### src/rtl/eth_ram_frame_reader.sv
// Streams one frame out of a packet RAM: descriptor (addr, len) in, valid/ready words with last out.
// Optional frame counter port frame_cnt is enabled with `define ETH_FRAME_READER_STATS_EN.
module eth_ram_frame_reader #(
  parameter int unsigned DATAW  = 8,
  parameter int unsigned ADDRW  = 8,
  parameter int unsigned LENW   = 11,
  parameter int unsigned RD_LAT = 0
) (
  input  logic             clk,
  input  logic             rst,
  input  logic             desc_valid,
  output logic             desc_ready,
  input  logic [ADDRW-1:0] desc_addr,
  input  logic [LENW-1:0]  desc_len,
  output logic [ADDRW-1:0] ram_raddr,
  input  logic [DATAW-1:0] ram_rdata,
  output logic             m_valid,
  input  logic             m_ready,
  output logic [DATAW-1:0] m_data,
  output logic             m_last,
  output logic             done,
`ifdef ETH_FRAME_READER_STATS_EN
  output logic [15:0]      frame_cnt,
`endif
  output logic             busy
);

  typedef enum logic [1:0] {
    S_IDLE  = 2'd0,
    S_RUN   = 2'd1,
    S_DRAIN = 2'd2
  } state_t;

  state_t           state;
  state_t           state_nxt;
  logic [ADDRW-1:0] rd_ptr;
  logic [LENW-1:0]  remaining;

  // Two-entry prefetch FIFO kept as head/tail registers so the head drives m_* directly
  logic             head_valid;
  logic             head_last;
  logic [DATAW-1:0] head_data;
  logic             tail_valid;
  logic             tail_last;
  logic [DATAW-1:0] tail_data;

  logic             head_valid_nxt;
  logic             head_last_nxt;
  logic [DATAW-1:0] head_data_nxt;
  logic             tail_valid_nxt;
  logic             tail_last_nxt;
  logic [DATAW-1:0] tail_data_nxt;

  logic             accept;
  logic             issue;
  logic             issue_last;
  logic             pop;
  logic             push;
  logic             push_last;
  logic [DATAW-1:0] push_data;
  logic             inflight;
  logic [2:0]       occ;

  assign m_valid    = head_valid;
  assign m_data     = head_data;
  assign m_last     = head_last;
  assign ram_raddr  = rd_ptr;
  assign pop        = head_valid & m_ready;
  assign accept     = desc_valid & desc_ready;
  assign issue_last = (remaining == LENW'(1));
  assign push_data  = ram_rdata;

  // Occupancy the FIFO would have after this cycle's pop, counting reads still in the RAM pipe
  assign occ = 3'(head_valid) + 3'(tail_valid) + 3'(inflight) - 3'(pop);

  // Capture path: comb RAM pushes in the issue cycle, registered RAM one cycle later
  if (RD_LAT == 0) begin : g_comb_rd
    assign push      = issue;
    assign push_last = issue_last;
    assign inflight  = 1'b0;
  end else begin : g_reg_rd
    logic issue_q;
    logic last_q;

    always_ff @(posedge clk) begin
      if (rst) begin
        issue_q <= 1'b0;
        last_q  <= 1'b0;
      end else begin
        issue_q <= issue;
        last_q  <= issue & issue_last;
      end
    end

    assign push      = issue_q;
    assign push_last = last_q;
    assign inflight  = issue_q;
  end

  always_ff @(posedge clk) begin
    if (rst) state <= S_IDLE;
    else     state <= state_nxt;
  end

  always_comb begin
    state_nxt = state;
    issue     = 1'b0;
    case (state)
      S_IDLE: begin
        if (accept && (desc_len != '0)) state_nxt = S_RUN;
      end
      S_RUN: begin
        if (occ < 3'd2) begin
          issue = 1'b1;
          if (issue_last) state_nxt = S_DRAIN;
        end
      end
      S_DRAIN: begin
        if (pop && head_last) state_nxt = S_IDLE;
      end
      default: state_nxt = S_IDLE;
    endcase
  end

  // FIFO update: pop shifts tail into head, then push fills the first free slot
  always_comb begin
    head_valid_nxt = head_valid;
    head_last_nxt  = head_last;
    head_data_nxt  = head_data;
    tail_valid_nxt = tail_valid;
    tail_last_nxt  = tail_last;
    tail_data_nxt  = tail_data;
    if (pop) begin
      head_valid_nxt = tail_valid;
      head_last_nxt  = tail_last;
      head_data_nxt  = tail_data;
      tail_valid_nxt = 1'b0;
    end
    if (push) begin
      if (!head_valid_nxt) begin
        head_valid_nxt = 1'b1;
        head_last_nxt  = push_last;
        head_data_nxt  = push_data;
      end else begin
        tail_valid_nxt = 1'b1;
        tail_last_nxt  = push_last;
        tail_data_nxt  = push_data;
      end
    end
  end

  always_ff @(posedge clk) begin
    if (rst) begin
      head_valid <= 1'b0;
      head_last  <= 1'b0;
      head_data  <= '0;
      tail_valid <= 1'b0;
      tail_last  <= 1'b0;
      tail_data  <= '0;
    end else begin
      head_valid <= head_valid_nxt;
      head_last  <= head_last_nxt;
      head_data  <= head_data_nxt;
      tail_valid <= tail_valid_nxt;
      tail_last  <= tail_last_nxt;
      tail_data  <= tail_data_nxt;
    end
  end

  // Read pointer, word countdown and status flags
  always_ff @(posedge clk) begin
    if (rst) begin
      rd_ptr     <= '0;
      remaining  <= '0;
      done       <= 1'b0;
      busy       <= 1'b0;
      desc_ready <= 1'b1;
    end else begin
      done       <= (accept && (desc_len == '0)) || (pop && head_last);
      busy       <= (state_nxt != S_IDLE);
      desc_ready <= (state_nxt == S_IDLE);
      if (accept) begin
        rd_ptr    <= desc_addr;
        remaining <= desc_len;
      end else if (issue) begin
        rd_ptr    <= rd_ptr + ADDRW'(1);
        remaining <= remaining - LENW'(1);
      end
    end
  end

`ifdef ETH_FRAME_READER_STATS_EN
  // Counts completed non-empty frames; wraps naturally at 16 bits
  always_ff @(posedge clk) begin
    if (rst)                    frame_cnt <= '0;
    else if (pop && head_last)  frame_cnt <= frame_cnt + 16'(1);
  end
`endif

endmodule
### config.mk
export PLATFORM = asap7
export DESIGN_NAME = eth_ram_frame_reader
export DESIGN_NICKNAME = d
export VERILOG_FILES = /design/src/rtl/eth_ram_frame_reader.sv
export SDC_FILE = /design/constraint.sdc
export NUM_CORES = 1
export LEC_CHECK = 0
export BUFFER_PORTS_ARGS = -buffer_cell BUFx2_ASAP7_75t_R
export CAP_MARGIN = 20
export CORE_MARGIN = 1
export CORE_UTILIZATION = 55
export CORNER = TC
export DETAILED_ROUTE_END_ITERATION = 8
export PLACE_DENSITY = 0.77
export RECOVER_POWER = 50
export SYNTH_ARGS = -nofsm -noshare
export SYNTH_HDL_FRONTEND = slang
export SYNTH_SLANG_ARGS = --single-unit
### constraint.sdc
# times in ps, capacitances in fF
create_clock -name clk -period 280 [get_ports clk]
set_input_delay 56 -clock clk [delete_from_list [all_inputs] [get_ports clk]]
set_output_delay 56 -clock clk [all_outputs]
set_load 2 [all_outputs]
==> flow_summary.json, run 1 <==
{
  "outcome": "complete, no violations",
  "synth_ff_type": "DFFHQNx1",
  "avgSynthCellArea_sq_um": 0.1285,
  "core_area_sq_um": 62.58,
  "cp-startpoint": "m_valid$_SDFF_PP0_",
  "clockBufferDepth": 2,
  "initial_utilization_pct": 56.90,
  "synth_cell_types": 31,
  "drc": 0,
  "grt_pass1_wl_mm": 1.133,
  "syn-cell-area_sq_um": 35.60,
  "netSwitchingPower_uw": 136.7,
  "areaGrowthSynthToFinish_pct": 16.83,
  "io_pins": 52,
  "irDropWorstVdd_mv": 3.211,
  "cts_inserted_buffers": 5,
  "crit_path_start_kind": "flop",
  "gp_congestion": 0.5445,
  "htreeDepth": 2,
  "post_drt_wl_per_cell_microns": 1.777,
  "tns_ps": 0,
  "wl_m2_microns": 264,
  "relSlewSlack_pct": 58.84,
  "fin_worst_skew_ps": 6.070,
  "dp_cells": 381,
  "synth_top_area_cell": "DFFHQNx1",
  "drive_above_1_share_pct": 43.98,
  "seq_power_share_pct": 48.7,
  "seq_area_frac_synth_pct": 36.04,
  "p_total_uw": 456.8,
  "finalCritPeriodShare_pct": 94.12,
  "vias": 2730,
  "swShare_pct": 29.92,
  "p_clk_share_pct": 24.9,
  "min_path_type": "primary input to flop",
  "internal_power_uw": 320.1,
  "rsz0062_at_grt": "false",
  "via_per_inst": 7.000,
  "wl_m4_microns": 68,
  "hold_viol_final": 0,
  "num-fill-cells": 350,
  "drv_slew": 0,
  "crit_required_ps": 339,
  "p_leak_nw": 35.86,
  "fp.dieH_microns": 10.05,
  "die_area_sq_um": 100.9,
  "fin_cells": 390,
  "final_nets": 362,
  "final_util_pct": 66.47,
  "max_freq_ghz": 3.795,
  "mostFrequentLayoutCells": "58 x BUFx2, 44 x DFFHQNx1, 30 x INVx1",
  "cts_tree": "built",
  "cts_sinks": 44,
  "reg2reg_to": "ram_raddr[7]$_SDFFE_PP0P_",
  "clockRootBuffer": "BUFx2",
  "drt_pre_antenna_iters": 3,
  "setup_violations": 0,
  "regToRegSetupSlack_ps": 16,
  "fin_crit_ps": 263.5,
  "r2r_cells": 5,
  "clk_latency_ps": 56,
  "end_kind": "flop",
  "fin_ws_ps": 16.47,
  "powerDensity_mw_per_mm2": 10980,
  "pre_cts_slack_ps": 17.61,
  "crit_type": "flop to flop",
  "path_clk_slew_ps": 43,
  "grt_max_degree": 20,
  "rows": 29,
  "endpoint": "ram_raddr[7]$_SDFFE_PP0P_",
  "wl_m3_microns": 325,
  "antenna_cells": 0,
  "cp_max_fo": 8,
  "detail-route-antenna-nets": 0,
  "drt_iter0_markers": 39,
  "ys_ff_latch": 44,
  "grt.total_usage_pct": 8.687,
  "comb_power_share_pct": 26.4,
  "dp_hpwl_microns": 517.9,
  "ctsHoldBuffers": 0,
  "r2r-start": "m_valid$_SDFF_PP0_",
  "final_common_cell": "BUFx2",
  "portBuffers": 51,
  "tightest_slew_ps": 131.7,
  "cp.arrival_ps": 322,
  "max_cap_viol_count": 0,
  "synth_top_area_share_pct": 36.04,
  "overflow": 0,
  "synth_nets": 308,
  "synthArstFlopShare_pct": 0,
  "yosys-top-cells-area": "DFFHQNx1 36%, OA21x2 6.9%, AND2x2 5.7%",
  "ys.warnings.count": 1,
  "drt-total-wl_microns": 693,
  "synth_cells": 277,
  "grt_pass1_vias": 2615,
  "die-width_microns": 10.05
}
## cells by family (layout without fill, tap and decap cells)
family,after synthesis,count (layout),synth area share [%]
DFF,44,44,36.04
and+or+nand+nor,105,105,28.17
xor gates and xnor gates,4,4,1.802
buffers and inverters,48,103,7.781
AOI/OAI and AO/OA,76,76,26.21
## synthesized netlist by cell type, types with 2 or more instances
cell type	instances
AND5x1	5
AOI211x1	10
AND3x1	21
NAND2x1	15
OA21x2	24
OR3x1	10
BUFx2	11
AND4x1	8
AOI21x1	4
OR4x1	8
OA31x2	2
OR5x1	4
XNOR2x2	4
BUFx3	5
AND2x2	23
OAI21x1	5
INVx1	29
AO21x1	6
DFFHQNx1	44
NOR2x1	7
AO221x1	2
INVx2	2
OA211x2	16
AO32x1	5
## routing by layer
metal | GRT usage [%] | up-vias | part of all wire (%)
M7 | 0 | - | 0
M5 | 3.191 | 0 | 4.9
M2 | 19.25 | 1430 | 38
M4 | 3.143 | 43 | 9.8
M3 | 16.81 | 153 | 47
M1 | - | 1104 | -
M6 | 0 | 0 | 0
## area by class of cell
| cell class | count | area [sq um] | area share [%] |
|---|---|---|---|
| Multi-Input combinational cell | 185 | 20.00 | 48.09 |
| Sequential cell | 44 | 12.83 | 30.84 |
| Timing Repair Buffer | 64 | 4.826 | 11.60 |
| Tap cell | 58 | 1.691 | 4.066 |
| Inverter | 31 | 1.371 | 3.295 |
| Clock buffer | 7 | 0.7727 | 1.858 |
| Clock inverter | 1 | 0.1021 | 0.2454 |
## worst min-delay path by stage
stage / from / end / slack (ps) / cells after the start
floorplan: remaining[7]$_SDFFE_PP0P_ / remaining[7]$_SDFFE_PP0P_ / 60 / 1
global placement: remaining[7]$_SDFFE_PP0P_ / remaining[7]$_SDFFE_PP0P_ / 62 / 1
detailed placement: remaining[7]$_SDFFE_PP0P_ / remaining[7]$_SDFFE_PP0P_ / 64 / 1
CTS: desc_addr[5] / ram_raddr[5]$_SDFFE_PP0P_ / 15 / 2
global route: desc_addr[5] / ram_raddr[5]$_SDFFE_PP0P_ / 12 / 2
finish: desc_addr[5] / ram_raddr[5]$_SDFFE_PP0P_ / 14 / 2
## through the flow
stage          hold slack [ps]  instance area (sq um)
6_report                 14.42                  41.60
5_1_grt                  12.15                  41.60
4_1_cts                  14.70                  41.64
3_5_place_dp             63.76                  40.68
3_3_place_gp             62.41                  40.68
2_1_floorplan            59.89                  35.60
## worst max-delay path, stage by stage (launching register included)
cell and delay (ps):
DFFHQNx1 61, BUFx2 29, NOR3x2 23, OR5x1 78
OA211x2 43, AO221x1 31
## power by group through the flow
stage	combinational [mW]	clock [mW]	sequential, mW
after floorplan	0.0957	0	0.228
after global placement	0.119	0	0.231
after detailed placement	0.119	0	0.232
after CTS	0.121	0.114	0.222
after global routing	0.127	0.119	0.224
final	0.121	0.114	0.222
## timing repair
item,4_1_cts,5_1_grt
setup buffers,1,0
endpoints found under the setup margin,1,0
gates resized for setup,0,0
## state kept, by name (all words and copies together) (netlist names), 2 cells and up
register,cells
remaining,11
m_data,8
state,2
tail_data,8
ram_raddr,8
(Power assumes the default switching activity.)
==> run 2: changes to the inputs <==
==> constraint.sdc (replaced) <==
# times in ps, capacitances in fF
create_clock -name clk -period 280 [get_ports clk]
set_input_delay 14 -clock clk [delete_from_list [all_inputs] [get_ports clk]]
set_output_delay 14 -clock clk [all_outputs]
set_load 2 [all_outputs]
==> flow_summary.json, run 2 (same netlist as run 1, synthesis figures left out) <==
{
  "die_area_sq_um": 100.9,
  "crit_slowest_cell": "DFFHQNx1",
  "drive_above_1_share_pct": 48.04,
  "internal_power_uw": 294.7,
  "cp-startpoint": "m_valid$_SDFF_PP0_",
  "mostFrequentLayoutCells": "88 x BUFx2, 44 x DFFHQNx1, 30 x INVx1",
  "clk_latency_ps": 54,
  "fin_ws_ps": 14.14,
  "crit_path_start_kind": "flop",
  "antenna_cells": 0,
  "final_util_pct": 68.99,
  "final_common_cell": "BUFx2",
  "max_cap_viol_count": 0,
  "reg2reg_to": "ram_raddr[6]$_SDFFE_PP0P_",
  "areaGrowthSynthToFinish_pct": 21.25,
  "detail-route-antenna-nets": 0,
  "drc": 0,
  "worstHoldStart": "desc_valid",
  "comb_power_share_pct": 29.8,
  "outcome": "complete, no violations",
  "p_clk_share_pct": 18.0,
  "rows": 29,
  "setup_violations": 0,
  "max_freq_ghz": 3.761,
  "grt_pass1_vias": 2729,
  "drv_slew": 0,
  "relSlewSlack_pct": 57.67,
  "initial_utilization_pct": 56.90,
  "regToRegSetupSlack_ps": 14,
  "path_clk_slew_ps": 39,
  "clockRootBuffer": "BUFx2",
  "end_kind": "flop",
  "largest_reg_flops": 11,
  "portBuffers": 51,
  "tightest_slew_ps": 135.5,
  "vias": 2908,
  "cts_sinks": 44,
  "r2r_cells": 4,
  "seq_power_share_pct": 52.2,
  "netSwitchingPower_uw": 132.9,
  "ctsHoldBuffers": 24,
  "cp.arrival_ps": 320,
  "dp_hpwl_microns": 506.2,
  "num-fill-cells": 356,
  "placed_area_sq_um": 40.50,
  "cts_resized": 0,
  "irDropWorstVdd_mv": 2.814,
  "crit_type": "flop to flop",
  "final_nets": 390,
  "cts_inserted_buffers": 5,
  "pre_cts_slack_ps": 21.56,
  "rsz0062_at_grt": "false",
  "final_area_sq_um": 43.17,
  "r2r-start": "m_valid$_SDFF_PP0_",
  "fin_worst_skew_ps": 5.497,
  "cts_tree": "built",
  "fp.dieH_microns": 10.05,
  "largest_register": "remaining",
  "drt_pre_antenna_iters": 4,
  "swShare_pct": 31.07,
  "cts_setup_buffers": 0,
  "powerDensity_mw_per_mm2": 9905,
  "crit_required_ps": 334,
  "endpoint": "ram_raddr[6]$_SDFFE_PP0P_",
  "overflow": 0,
  "cp_cell_sequence": "NOR3x2 -> OR5x1 -> OA211x2 -> AO221x1",
  "htreeDepth": 2,
  "hold_viol_final": 0,
  "io_pins": 52,
  "grt_max_degree": 27,
  "cp_max_fo": 8,
  "post_drt_wl_per_cell_microns": 1.748,
  "p_leak_nw": 36.90,
  "crit_path_max_incr_delay_ps": 81,
  "drt-total-wl_microns": 727,
  "min_path_type": "primary input to flop",
  "grt_pass1_wl_mm": 1.183,
  "via_per_inst": 6.990,
  "die-width_microns": 10.05,
  "tns_ps": 0,
  "drt_iter0_markers": 34,
  "fin_crit_ps": 265.9,
  "gp_congestion": 0.5660,
  "core_area_sq_um": 62.58,
  "grt.total_usage_pct": 9.069,
  "finalCritPeriodShare_pct": 94.95,
  "clockBufferDepth": 2
}
-- run 2: cell count changes in the layout (fill, tap and decap cells not counted) --
cell / change
BUFx3: -2
INVx5: -1
BUFx2: +30
BUFx10: -2
INVx3: +1
-- run 2: routing by layer --
| metal | global-route usage (%) | wire length (microns) | part of all wire [%] | up-vias |
|---|---|---|---|---|
| M4 | 3.102 | 71 | 9.8 | 46 |
| M7 | 0 | 0 | 0 | - |
| M3 | 17.44 | 334 | 46 | 200 |
| M6 | 0 | 0 | 0 | 0 |
| M2 | 20.00 | 276 | 38 | 1504 |
| M5 | 3.787 | 44 | 6.1 | 0 |
| M1 | - | - | - | 1158 |
-- run 2: layout make-up --
cell class / count / area [sq um] / area share, %
Multi-Input combinational cell: 185 / 20.00 / 46.34
Sequential cell: 44 / 12.83 / 29.72
Timing Repair Buffer: 92 / 6.838 / 15.84
Tap cell: 58 / 1.691 / 3.918
Inverter: 31 / 1.371 / 3.175
Clock buffer: 5 / 0.3645 / 0.8443
Clock inverter: 1 / 0.07290 / 0.1689
-- run 2: worst min-delay path by stage --
stage / end / slack (ps) / cells after the start
finish: ram_raddr[0]$_SDFFE_PP0P_ / 4 / 3
global route: tail_data[0]$_SDFFE_PP0P_ / 0.4 / 3
CTS: ram_raddr[3]$_SDFFE_PP0P_ / 1 / 3
detailed placement: ram_raddr[5]$_SDFFE_PP0P_ / 42 / 2
global placement: ram_raddr[5]$_SDFFE_PP0P_ / 41 / 2
floorplan: remaining[7]$_SDFFE_PP0P_ / 23 / 2
-- run 2: worst max-delay path: cells and delay by family (launching register included) --
kind / cells / cell delay, ps
AND/OR/NAND/NOR: 2 / 110
AO/OA/AOI/OAI: 2 / 74
flip-flops: 1 / 81
-- run 2: per-stage QoR --
stage | hold WS, ps | std cells | power (mW)
finish | 3.697 | 416 | 0.4276
global route | 0.4226 | 416 | 0.4397
CTS | 0.9976 | 409 | 0.4257
detailed placement | 41.81 | 379 | 0.3509
global placement | 41.14 | 379 | 0.3499
floorplan | 23.08 | 277 | 0.3239
-- run 2: power by group through the flow --
stage	registers (mW)	logic (mW)	clock network, mW
5_1_grt	0.225	0.133	0.0824
6_report	0.223	0.127	0.0771
2_1_floorplan	0.228	0.0957	0
3_3_place_gp	0.231	0.119	0
3_5_place_dp	0.232	0.119	0
4_1_cts	0.223	0.125	0.0772
==> run 3: changes to the inputs <==
--- a/config.mk
+++ b/config.mk
@@ -5,13 +5,14 @@
 export SDC_FILE = /design/constraint.sdc
 export NUM_CORES = 1
 export LEC_CHECK = 0
+export ABC_AREA = 1
 export BUFFER_PORTS_ARGS = -buffer_cell BUFx2_ASAP7_75t_R
 export CAP_MARGIN = 20
 export CORE_MARGIN = 1
 export CORE_UTILIZATION = 55
 export CORNER = TC
 export DETAILED_ROUTE_END_ITERATION = 8
-export PLACE_DENSITY = 0.77
+export PLACE_DENSITY = 0.76
 export RECOVER_POWER = 50
 export SYNTH_ARGS = -nofsm -noshare
 export SYNTH_HDL_FRONTEND = slang
==> flow_summary.json, run 3 <==
{
  "grt_pass1_vias": 2982,
  "wl_m2_microns": 292,
  "drt_iter0_markers": 59,
  "synthArstFlopShare_pct": 0,
  "wl_m4_microns": 67,
  "grt_pass1_wl_mm": 1.270,
  "drv_slew": 0,
  "hold_ws_ps": 4.050,
  "synth_ff_type": "DFFHQNx1",
  "p_leak_nw": 40.04,
  "crit_required_ps": 324,
  "fp.dieH_microns": 10.55,
  "powerDensity_mw_per_mm2": 11360,
  "dp_hpwl_microns": 566.7,
  "synth_cell_types": 27,
  "rsz0062_at_grt": "false",
  "cts_tree": "built",
  "crit_path_start_kind": "flop",
  "via_per_inst": 6.149,
  "synth_compound_area_share_pct": 27.27,
  "initial_utilization_pct": 56.67,
  "final_common_cell": "BUFx2",
  "final_nets": 458,
  "drc": 0,
  "final_util_pct": 68.28,
  "cts_sinks": 44,
  "die-width_microns": 10.55,
  "vias": 3013,
  "cts_inserted_buffers": 5,
  "synth_common_cells": "47 x INVx1, 44 x DFFHQNx1, 42 x NOR2x1",
  "synth-xor-area-share_pct": 0.7977,
  "portBuffers": 51,
  "largest_register": "remaining",
  "path_clk_slew_ps": 40,
  "global_route.usage.m2_pct": 18.85,
  "gp_congestion": 0.5243,
  "post-synth-top-count-cell": "INVx1",
  "io_pins": 52,
  "synth_top_area_share_pct": 31.91,
  "finalCritPeriodShare_pct": 91.58,
  "ys_ff_latch": 44,
  "clockRootBuffer": "BUFx2",
  "mostFrequentLayoutCells": "89 x BUFx2, 47 x INVx1, 44 x DFFHQNx1",
  "tightest_slew_ps": 116.6,
  "drt-total-wl_microns": 757,
  "seq_area_frac_synth_pct": 31.91,
  "relSlewSlack_pct": 63.56,
  "cp_max_fo": 4,
  "fin_worst_skew_ps": 6.159,
  "post_drt_wl_per_cell_microns": 1.545,
  "crit_type": "flop to flop",
  "areaGrowthSynthToFinish_pct": 20.48,
  "irDropWorstVdd_mv": 3.476,
  "end_kind": "flop",
  "grt_max_degree": 19,
  "drt_pre_antenna_iters": 3,
  "detail-route-antenna-nets": 0,
  "core_area_sq_um": 70.96,
  "outcome": "complete, no violations",
  "synth_top_area_cell": "DFFHQNx1",
  "synth_fa_ha_area_share_pct": 0,
  "fin_crit_ps": 256.4,
  "min_path_type": "primary input to flop",
  "drive_above_1_share_pct": 36.21,
  "clk_latency_ps": 56,
  "die_area_sq_um": 111.3,
  "synth_nets": 373,
  "hold_viol_final": 0,
  "max_freq_ghz": 3.900,
  "num-fill-cells": 401,
  "rows": 31,
  "gr-usage-m3_pct": 17.89,
  "synth-simple-area-share_pct": 30.09,
  "multi_input_area_sq_um": 23.39,
  "tns_ps": 0,
  "grt.total_usage_pct": 8.659,
  "cp.arrival_ps": 300,
  "htreeDepth": 2,
  "final_area_sq_um": 48.45,
  "ys.warnings.count": 1,
  "wl_m3_microns": 375,
  "avgSynthCellArea_sq_um": 0.1176,
  "yosys-top-cells-area": "DFFHQNx1 32%, NOR2x1 9.1%, AOI21x1 8.4%",
  "max_cap_viol_count": 0,
  "placed_area_sq_um": 45.37,
  "largest_reg_flops": 11,
  "m4_usage_pct": 2.665,
  "grt_busiest_layer": "M2",
  "regArea_sq_um": 12.83,
  "overflow": 0,
  "setup_violations": 0,
  "syn-cell-area_sq_um": 40.21,
  "antenna_cells": 0,
  "synth_comb_area_leader": "simple AND/OR/NAND/NOR gates",
  "clockBufferDepth": 2,
  "synth_cells": 342
}
==> run 3: changes by cell type after synthesis, sizes merged, moves of 16 or more <==
cell   delta
NOR2     +38
AOI21    +25
NAND2    +23
INV      +20
AND2     -18
AO21     +16
==> run 3: final cells by class <==
class	instances	share of cell area (%)
Multi-Input combinational cell	229	48.27
Sequential cell	44	26.48
Timing Repair Buffer	96	15.20
Inverter	51	4.845
Tap cell	62	3.732
Clock buffer	7	1.324
Clock inverter	1	0.1505
==> run 3: cell families (layout without fill, tap and decap cells) <==
group,Yosys count,in the layout
AOI/OAI and AO/OA,102,102
xor gates and xnor gates,2,2
buffers and inverters,69,155
DFF,44,44
and+or+nand+nor,125,125
==> run 3: worst max-delay path, stage by stage (launching register included) <==
cell	delay, ps
DFFHQNx1	76
NAND2x2	29
NOR2x1	30
NAND2x1	30
NOR2x1	23
AOI21x1	24
INVx1	15
OAI21x1	16
==> run 3: stage by stage <==
stage               power [mW]  setup slack [ps]  std cells
detailed placement      0.4478             16.79        451
global route            0.5690             11.15        490
global placement        0.4463             21.85        451
floorplan               0.4131             41.56        342
finish                  0.5505             23.58        490
CTS                     0.5485             13.51        488
==> run 3: what timing repair did <==
action	in CTS	in global routing
setup buffers	0	2
hold buffers	29	0
setup endpoints to repair	0	4
endpoints found under the hold margin	25	0
gates resized for setup	0	0
==> run 3: metal layers <==
metal | vias to the layer above | share of wire (%)
M1 | 1276 | -
M2 | 1554 | 39
M3 | 158 | 50
M4 | 25 | 8.9
M5 | 0 | 2.8
M6 | 0 | 0
M7 | - | 0
==> run 3: path summary, 6_finish.rpt <==
| kind | start | endpoint | slack, ps | cells past startpoint |
|---|---|---|---|---|
| hold / removal | rst | remaining[8]$_SDFFE_PP0P_ | 4 | 3 |
| setup reg to reg | remaining[5]$_SDFFE_PP0P_ | desc_ready$_SDFF_PP1_ | 24 | 7 |
| setup / recovery | remaining[5]$_SDFFE_PP0P_ | desc_ready$_SDFF_PP1_ | 24 | 7 |
| hold reg to reg | remaining[7]$_SDFFE_PP0P_ | remaining[7]$_SDFFE_PP0P_ | 69 | 3 |
==> run 3: report_power, final <==
group	switching [mW]	internal [mW]
Clock	0.0630	0.0382
Combinational	0.124	0.0936
Sequential	0.0162	0.216
Total	0.203	0.347
